--- config.mk ---
export PLATFORM = ihp-sg13g2
export DESIGN_NAME = octal_to_binary_encoder_flat
export DESIGN_NICKNAME = d
export VERILOG_FILES = /design/src/rtl/octal_to_binary_encoder_if.sv /design/src/rtl/octal_to_binary_encoder.sv /design/src/flat_wrapper.sv
export SDC_FILE = /design/constraint.sdc
export NUM_CORES = 1
export LEC_CHECK = 0
export BUFFER_PORTS_ARGS = -buffer_cell sg13g2_buf_2
export CORE_AREA = 17 17 80 83
export CTS_CLUSTER_SIZE = 8
export DETAILED_ROUTE_END_ITERATION = 8
export DIE_AREA = 0 0 97 100
export SLEW_MARGIN = 20
export SYNTH_ARGS = -nofsm -noshare
export SYNTH_HDL_FRONTEND = slang
export SYNTH_SLANG_ARGS = --single-unit
--- constraint.sdc ---
create_clock -name clk -period 1.1 [get_ports clk]
set_input_delay 0.055 -clock clk [delete_from_list [all_inputs] [get_ports clk]]
set_output_delay 0.055 -clock clk [all_outputs]
set_load 0.01 [all_outputs]
--- src/rtl/octal_to_binary_encoder_if.sv ---
// rtl/octal_to_binary_encoder_if.sv - sample/result bundle for the octal-to-binary encoder
//
// Signals:
//   in_valid   qualifies in for this cycle
//   in[7:0]    one-hot octal line select, bit k means digit k
//   clr_err    clears err_sticky
//   out[2:0]   registered binary code of the selected line
//   out_valid  registered copy of in_valid
//   err_none   registered flag: last valid sample was all zero
//   err_multi  registered flag: last valid sample had more than one bit set
//   err_sticky set by any valid error sample, held until clr_err or reset
// Modports: master drives samples (testbench/upstream), slave is the encoder.
interface octal_to_binary_encoder_if;
    logic       in_valid;
    logic [7:0] in;
    logic       clr_err;
    logic [2:0] out;
    logic       out_valid;
    logic       err_none;
    logic       err_multi;
    logic       err_sticky;

    modport master (
        output in_valid, in, clr_err,
        input  out, out_valid, err_none, err_multi, err_sticky
    );

    modport slave (
        input  in_valid, in, clr_err,
        output out, out_valid, err_none, err_multi, err_sticky
    );
endinterface

--- src/rtl/octal_to_binary_encoder.sv ---
// rtl/octal_to_binary_encoder.sv - registered one-hot octal to 3-bit binary encoder with error flags
//
// Ports:
//   clk    rising-edge clock for all state
//   rst_n  synchronous active-low reset
//   bus    octal_to_binary_encoder_if.slave (in_valid, in, clr_err -> out, out_valid,
//          err_none, err_multi, err_sticky)
// Parameter:
//   HOLD_ON_ERR  1: out keeps its previous value on an error sample; 0: error samples give 0
// Build option:
//   OCTAL_TO_BINARY_PRIORITY_EN  when defined, a multi-hot sample encodes the highest set bit;
//                                otherwise it is treated like the all-zero error case for out.
// Every output is a flop; latency from a valid sample to its result is one cycle.
module octal_to_binary_encoder #(
    parameter bit HOLD_ON_ERR = 1'b0
) (
    input  logic                        clk,
    input  logic                        rst_n,
    octal_to_binary_encoder_if.slave    bus
);

    logic       is_zero;
    logic       is_multi;
    logic [2:0] hi_idx;
    logic [2:0] out_nxt;

    always_comb begin
        is_zero  = (bus.in == 8'h00);
        // Clearing the lowest set bit leaves something only if two or more bits were set.
        is_multi = ((bus.in & (bus.in - 8'd1)) != 8'h00);

        // Highest set bit; for a one-hot sample this is simply its index.
        hi_idx = 3'd0;
        for (int k = 0; k < 8; k++) begin
            if (bus.in[k]) begin
                hi_idx = 3'(k);
            end
        end

        if (is_zero) begin
            out_nxt = HOLD_ON_ERR ? bus.out : 3'd0;
        end else if (is_multi) begin
`ifdef OCTAL_TO_BINARY_PRIORITY_EN
            out_nxt = hi_idx;
`else
            out_nxt = HOLD_ON_ERR ? bus.out : 3'd0;
`endif
        end else begin
            out_nxt = hi_idx;
        end
    end

    always_ff @(posedge clk) begin
        if (!rst_n) begin
            bus.out        <= 3'd0;
            bus.out_valid  <= 1'b0;
            bus.err_none   <= 1'b0;
            bus.err_multi  <= 1'b0;
            bus.err_sticky <= 1'b0;
        end else begin
            bus.out_valid <= bus.in_valid;
            if (bus.in_valid) begin
                bus.out       <= out_nxt;
                bus.err_none  <= is_zero;
                bus.err_multi <= is_multi;
            end else begin
                bus.err_none  <= 1'b0;
                bus.err_multi <= 1'b0;
            end
            // A fresh error sample wins over a simultaneous clear.
            if (bus.in_valid && (is_zero || is_multi)) begin
                bus.err_sticky <= 1'b1;
            end else if (bus.clr_err) begin
                bus.err_sticky <= 1'b0;
            end
        end
    end

endmodule

--- src/flat_wrapper.sv ---
// flat-port wrapper written by rule: the top's interface ports become plain ports
module octal_to_binary_encoder_flat 
#(
    parameter bit HOLD_ON_ERR = 1'b0
)
  (clk, rst_n, bus_in_valid, bus_in, bus_clr_err, bus_out, bus_out_valid, bus_err_none, bus_err_multi, bus_err_sticky);
  octal_to_binary_encoder_if bus_i ();
  input  logic clk;
  input  logic rst_n;
  input wire logic [$bits(bus_i.in_valid)-1:0] bus_in_valid;
  input wire logic [$bits(bus_i.in)-1:0] bus_in;
  input wire logic [$bits(bus_i.clr_err)-1:0] bus_clr_err;
  output wire logic [$bits(bus_i.out)-1:0] bus_out;
  output wire logic [$bits(bus_i.out_valid)-1:0] bus_out_valid;
  output wire logic [$bits(bus_i.err_none)-1:0] bus_err_none;
  output wire logic [$bits(bus_i.err_multi)-1:0] bus_err_multi;
  output wire logic [$bits(bus_i.err_sticky)-1:0] bus_err_sticky;
  assign bus_i.in_valid = bus_in_valid;
  assign bus_i.in = bus_in;
  assign bus_i.clr_err = bus_clr_err;
  assign bus_out = bus_i.out;
  assign bus_out_valid = bus_i.out_valid;
  assign bus_err_none = bus_i.err_none;
  assign bus_err_multi = bus_i.err_multi;
  assign bus_err_sticky = bus_i.err_sticky;
  octal_to_binary_encoder #(.HOLD_ON_ERR(HOLD_ON_ERR)) u_core (.clk(clk), .rst_n(rst_n), .bus(bus_i));
endmodule
==> results of run 1 <==
-- power by group --
group	switching (mW)	internal, mW
clock	0.0552	0.0564
sequential	0.00124	0.350
combinational	0.0448	0.0321
-- layout make-up --
class                      instances  area share, %
multi-input combinational         52           44.5
clock inverter                     1          0.468
timing repair buffer              22           16.5
inverter                           5           2.34
tie                                7           4.37
clock buffer                       3           2.34
sequential                         7           29.5
-- worst max-delay path, delay by kind of cell --
family | cells | cell delay [ps]
buf+inv | 1 | 80
simple gates | 5 | 810
-- flip-flops by register name, summed over array words and instances (netlist names) --
register,flops
u_core.bus.err_multi,1
u_core.bus.err_none,1
u_core.bus.err_sticky,1
u_core.bus.out,3
u_core.bus.out_valid,1
-- cell usage in the layout (no fill, tap or decap) --
cell type / instances
buf_2: 21
nor2_1: 9
a21oi_1: 7
dfrbpq_1: 7
tiehi: 7
nor4_1: 6
inv_1: 6
o21ai_1: 5
nand4_1: 4
buf_1: 4
nand2_1: 3
nand3b_1: 3
a21o_1: 3
or2_1: 2
or4_1: 2
nand2b_1: 2
xor2_1: 1
nor3_2: 1
or3_1: 1
nor3_1: 1
nand3_1: 1
nor2b_1: 1
-- through the flow --
| stage | area [µm²] | power, mW | hold slack, ps | instances |
|---|---|---|---|---|
| 2_1_floorplan | 962 | 0.399 | 142 | 74 |
| 3_3_place_gp | 1130 | 0.431 | 242 | 93 |
| 3_5_place_dp | 1130 | 0.432 | 247 | 93 |
| 4_1_cts | 1160 | 0.542 | 91.9 | 97 |
| 5_1_grt | 1160 | 0.566 | 112 | 97 |
| 6_report | 1160 | 0.540 | 97.1 | 97 |
-- cell families after synthesis --
kind of cell | Yosys count | share of synthesized area (%)
flip-flops | 7 | 37.4
buffers and inverters | 8 | 5.53
AO/OA/AOI/OAI | 15 | 16.0
XOR/XNOR | 1 | 1.58
other | 1 | 0.791
AND/OR/NAND/NOR | 36 | 38.7
-- worst paths after layout --
path	start	slack, ps	endpoint	cells past startpoint
worst min register to register	u_core.bus.out[0]	300	u_core.bus.out[0]	2
worst max register to register	u_core.bus.err_sticky	530	u_core.bus.err_sticky	3
worst max-delay path	bus_in[1]	180	u_core.bus.out[1]	6
worst min-delay path	rst_n	100	u_core.bus.err_sticky	3
-- layer usage --
layer	track usage [%]	routed length (µm)	part of all wire [%]	vias up
Metal1	-	-	-	300
Metal5	0	0	0	-
Metal2	9.00	1120	59	243
Metal4	0	3	0.16	0
Metal3	3.76	774	41	2
==> metrics.csv, run 1 <==
stage,metric,value,unit
run_status,outcome,completed,
clock_tree,CTS tree,done,
placement,IO Port Bufs,18,
setup_path,"Top cell by count, worst path",nor4_1,
sta,clk_skew,0,ps
setup_path,type of origin of the critical path,input port,
global_routing,first-pass GRT wire length,3180,µm
sta,post-route setup slack,182,ps
synth,area share of the largest cell type after synthesis,37.4,%
synth,"count leader, synth",nor2_1,
flow_run,Max Cap Viol,0,
clock_tree,H-tree levels,1,
power,Lkg Pwr,165,nW
die,Horiz. Die Dim,97,µm
finish,FILL cells,267,
detailed_routing,DR vias,545,
global_routing,gr ovfl total,0,
setup_path,crit path DAT,950,ps
die,die area,9700,µm²
finish,net count of the finished layout,110,
sta,count of final max-slew check failures,0,
synth,synthesized area,918,µm²
synth,Post-synth top cells,"nor2_1 (9), a21oi_1 (7), dfrbpq_1 (7), nor4_1 (6)",
placement,Final Wtd Congestion,0.436,
finish,post-layout util,30.8,%
global_routing,antenna violations before repair,0,
synth,post-synth cell types,22,
die,Starting Density,24.3,%
clock_tree,number of gates given a new drive strength after cts,0,
setup_path,Worst Path Required,1130,ps
synth,Synth area leaders,"dfrbpq_1 (37%), nor2_1 (7.1%), nor4_1 (7.1%)",
synth,Post-Synthesis Cells,68,
finish,layout cell share with drive strength beyond 1,22.7,%
finish,layout overhead on the synthesized area,26.7,%
clock_tree,hold buffer count at cts,0,
global_routing,largest net degree at the start of global routing,9,
detailed_routing,antenna-violating nets left,0,
sta,Tmin final,918,ps
synth,Synth area leader,dfrbpq_1,
synth,"Seq/Total Area, Yosys",37.4,%
detailed_routing,DR pass1 iterations,4,
detailed_routing,Routed WL per cell,19.6,µm
clock_tree,Root Buffer,buf_2,
sta,final hold vios,0,
clock_tree,Clock Path Buffers,2,
global_routing,vias in the first global route,536,
setup_path,worst path cell trace,"buf_2, or4_1, nor4_1, nor4_1, nor4_1, nand2b_1",
setup_path,critical path's slowest cell,or4_1,
finish,n_diodes,0,
synth,ys flop type,dfrbpq_1,
clock_tree,clk slew on worst S/H paths,40,ps
detailed_routing,vias per cell,5.62,
sta,slew margin rel.,92.0,%
power,Power Dens Cells,465,nW/µm²
finish,footprint of the multi-input gates,517,µm²
detailed_routing,Iteration-0 DRC Markers,64,
sta,max-fanout violation count,0,
worst_hold_path,Hold WC Path Type,in2reg,
clock_tree,cts bufs inserted,3,
die,I/O pin cnt,19,
placement,detailed placement HPWL,1570,µm
placement,Post-Place Setup Slack,64.1,ps
die,die height,100,µm
finish,Sequential Area,343,µm²
detailed_routing,final wirelength,1900,µm
power,Worst VDD drop,0.655,mV
detailed_routing,Remaining DRCs,0,
clock_tree,Worst-Skew Late Latency,150,ps
setup_path,Setup CP Type,in2reg,
sta,setup_tns,0,ps
synth,YS warnings,1,
global_routing,Total GRT Usage,2.99,%
sta,RSZ-0062 raised after global routing,no,
setup_path,Worst setup EP type,flop,
setup_path,max incr delay on CP,280,ps
die,Core Box Area,3770,µm²
synth,Mapped Avg Cell Area,13.5,µm²
die,Well Taps,0,
sta,endpoints failing setup,0,
synth,"flops & latches, synth",7,
setup_path,CP Max Fanout,6,
sta,Slew @ Worst Pin,201,ps
die,cell row count,16,
clock_tree,count of clock tree sinks,7,
clock_tree,Setup Buffers After CTS,0,
sta,period utilization,83.4,%
sta,f_max,1090,MHz
Note: power is estimated with default switching activity, not from simulation.
==> run 2: changes to the inputs <==
Clock period 1.1 ns to 0.8 ns, I/O delays scaled along.
==> metrics.csv, run 2 (synthesis gave the netlist of run 1 again) <==
stage,metric,value,unit
sta,endpoints failing setup,1,
detailed_routing,Remaining DRCs,0,
setup_path,Worst Path Required,840,ps
finish,Sequential Area,343,µm²
global_routing,Total GRT Usage,3.29,%
detailed_routing,Metal3 wire len,945,µm
finish,layout cell share with drive strength beyond 1,30.1,%
global_routing,gr ovfl total,0,
global_routing,first-pass GRT wire length,3430,µm
sta,final hold vios,0,
sta,period utilization,100,%
clock_tree,count of clock tree sinks,7,
setup_path,max incr delay on CP,270,ps
setup_path,Setup CP Type,in2reg,
sta,slew margin rel.,90.0,%
clock_tree,CTS tree,done,
setup_path,worst path cell trace,"buf_16, or4_1, buf_8, nor3_2, buf_1, a21o_1, a21oi_2",
setup_path,critical path's slowest cell,or4_1,
die,cell row count,16,
flow_run,Max Cap Viol,0,
clock_tree,H-tree levels,1,
finish,net count of the finished layout,126,
sta,post-route setup slack,-1.16,ps
detailed_routing,antenna-violating nets left,0,
power,Lkg Pwr,153,nW
die,Core Box Area,3770,µm²
sta,max-fanout violation count,0,
sta,f_max,1250,MHz
clock_tree,Worst-Skew Late Latency,150,ps
power,Worst VDD drop,0.750,mV
die,I/O pin cnt,19,
die,Well Taps,0,
detailed_routing,final wirelength,2220,µm
detailed_routing,DR pass1 iterations,3,
finish,final std cells w/o fill,113,
global_routing,vias in the first global route,609,
finish,post-layout util,38.2,%
sta,Slew @ Worst Pin,251,ps
detailed_routing,Routed WL per cell,19.6,µm
sta,clk_skew,0,ps
die,Horiz. Die Dim,97,µm
finish,footprint of the multi-input gates,581,µm²
global_routing,largest net degree at the start of global routing,8,
detailed_routing,Metal4 WL post-DR,21,µm
die,Starting Density,24.3,%
power,Power Dens Cells,550,nW/µm²
placement,detailed placement HPWL,1710,µm
sta,Tmin final,801,ps
die,die height,100,µm
finish,layout overhead on the synthesized area,57.1,%
detailed_routing,DR vias,608,
setup_path,CP Max Fanout,4,
clock_tree,cts bufs inserted,3,
global_routing,antenna violations before repair,0,
setup_path,type of origin of the critical path,input port,
setup_path,crit path DAT,840,ps
sta,RSZ-0062 raised after global routing,yes,
die,die area,9700,µm²
run_status,outcome,"complete, but fails checks",
clock_tree,hold buffer count at cts,0,
finish,Reg with most FFs,u_core.bus.out,
finish,n_diodes,0,
finish,max reg flops,3,
worst_hold_path,Hold WC Path Type,in2reg,
placement,IO Port Bufs,18,
detailed_routing,Iteration-0 DRC Markers,56,
placement,Final Wtd Congestion,0.473,
finish,FILL cells,249,
finish,"commonest non-fill, non-tap cell in the layout",buf_2,
clock_tree,Root Buffer,buf_2,
detailed_routing,Metal2 wire length,1250,µm
run_status,violated checks,setup timing,
clock_tree,clk slew on worst S/H paths,40,ps
detailed_routing,vias per cell,5.38,
setup_path,Worst setup EP type,flop,
finish,most frequent cells in the layout,"buf_2 (20), buf_1 (15), nor2_1 (8)",
sta,count of final max-slew check failures,0,
placement,placed insts,105,
clock_tree,Clock Path Buffers,2,
sta,setup_tns,-1.16,ps
sta,Hold Worst Slack,82.1,ps
run 2: power by group:
part	total (mW)	switching [mW]	internal (mW)
combinational	0.152	0.0751	0.0765
sequential	0.484	0.00185	0.482
clock	0.158	0.0799	0.0777
total	0.793	0.157	0.636
run 2: metal layers:
layer / part of all wire [%] / GRT usage (%)
Metal4: 0.95 / 0
Metal5: 0 / 0
Metal3: 43 / 4.48
Metal2: 56 / 9.43
run 2: cell type report:
class / instances / area share [%]
multi-input combinational: 52 / 40.3
clock inverter: 1 / 0.377
tie: 7 / 3.52
sequential: 7 / 23.8
inverter: 5 / 1.89
clock buffer: 3 / 1.89
timing repair buffer: 38 / 28.3
run 2: timing repair:
item                                    CTS  global route
setup buffers                             0             4
endpoints found under the setup margin    1             3
cloned                                    0             0
pin swaps                                 1             7
gates resized for setup                   0             9
run 2: final timing paths:
check                         from                     to  slack, ps  cells past startpoint
min                          rst_n  u_core.bus.err_sticky         80                      3
max reg2reg  u_core.bus.err_sticky  u_core.bus.err_sticky        210                      3
min reg2reg      u_core.bus.out[2]      u_core.bus.out[2]        300                      2
max                      bus_in[0]  u_core.bus.err_sticky         -1                      7
run 2: worst max-delay path: cells and delay by family:
kind                   cells  cell delay (ps)
AO/OA/AOI/OAI              2              170
AND/OR/NAND/NOR            2              360
buffers and inverters      3              270
run 2: per-stage QoR:
| stage | area [µm²] | power (mW) | setup WS (ps) |
|---|---|---|---|
| detailed placement | 1280 | 0.615 | -155 |
| finish | 1440 | 0.793 | -1.16 |
| global route | 1440 | 0.826 | -53.7 |
| global placement | 1280 | 0.612 | -136 |
| CTS | 1310 | 0.771 | 2.24 |
| floorplan | 1010 | 0.551 | -23.0 |
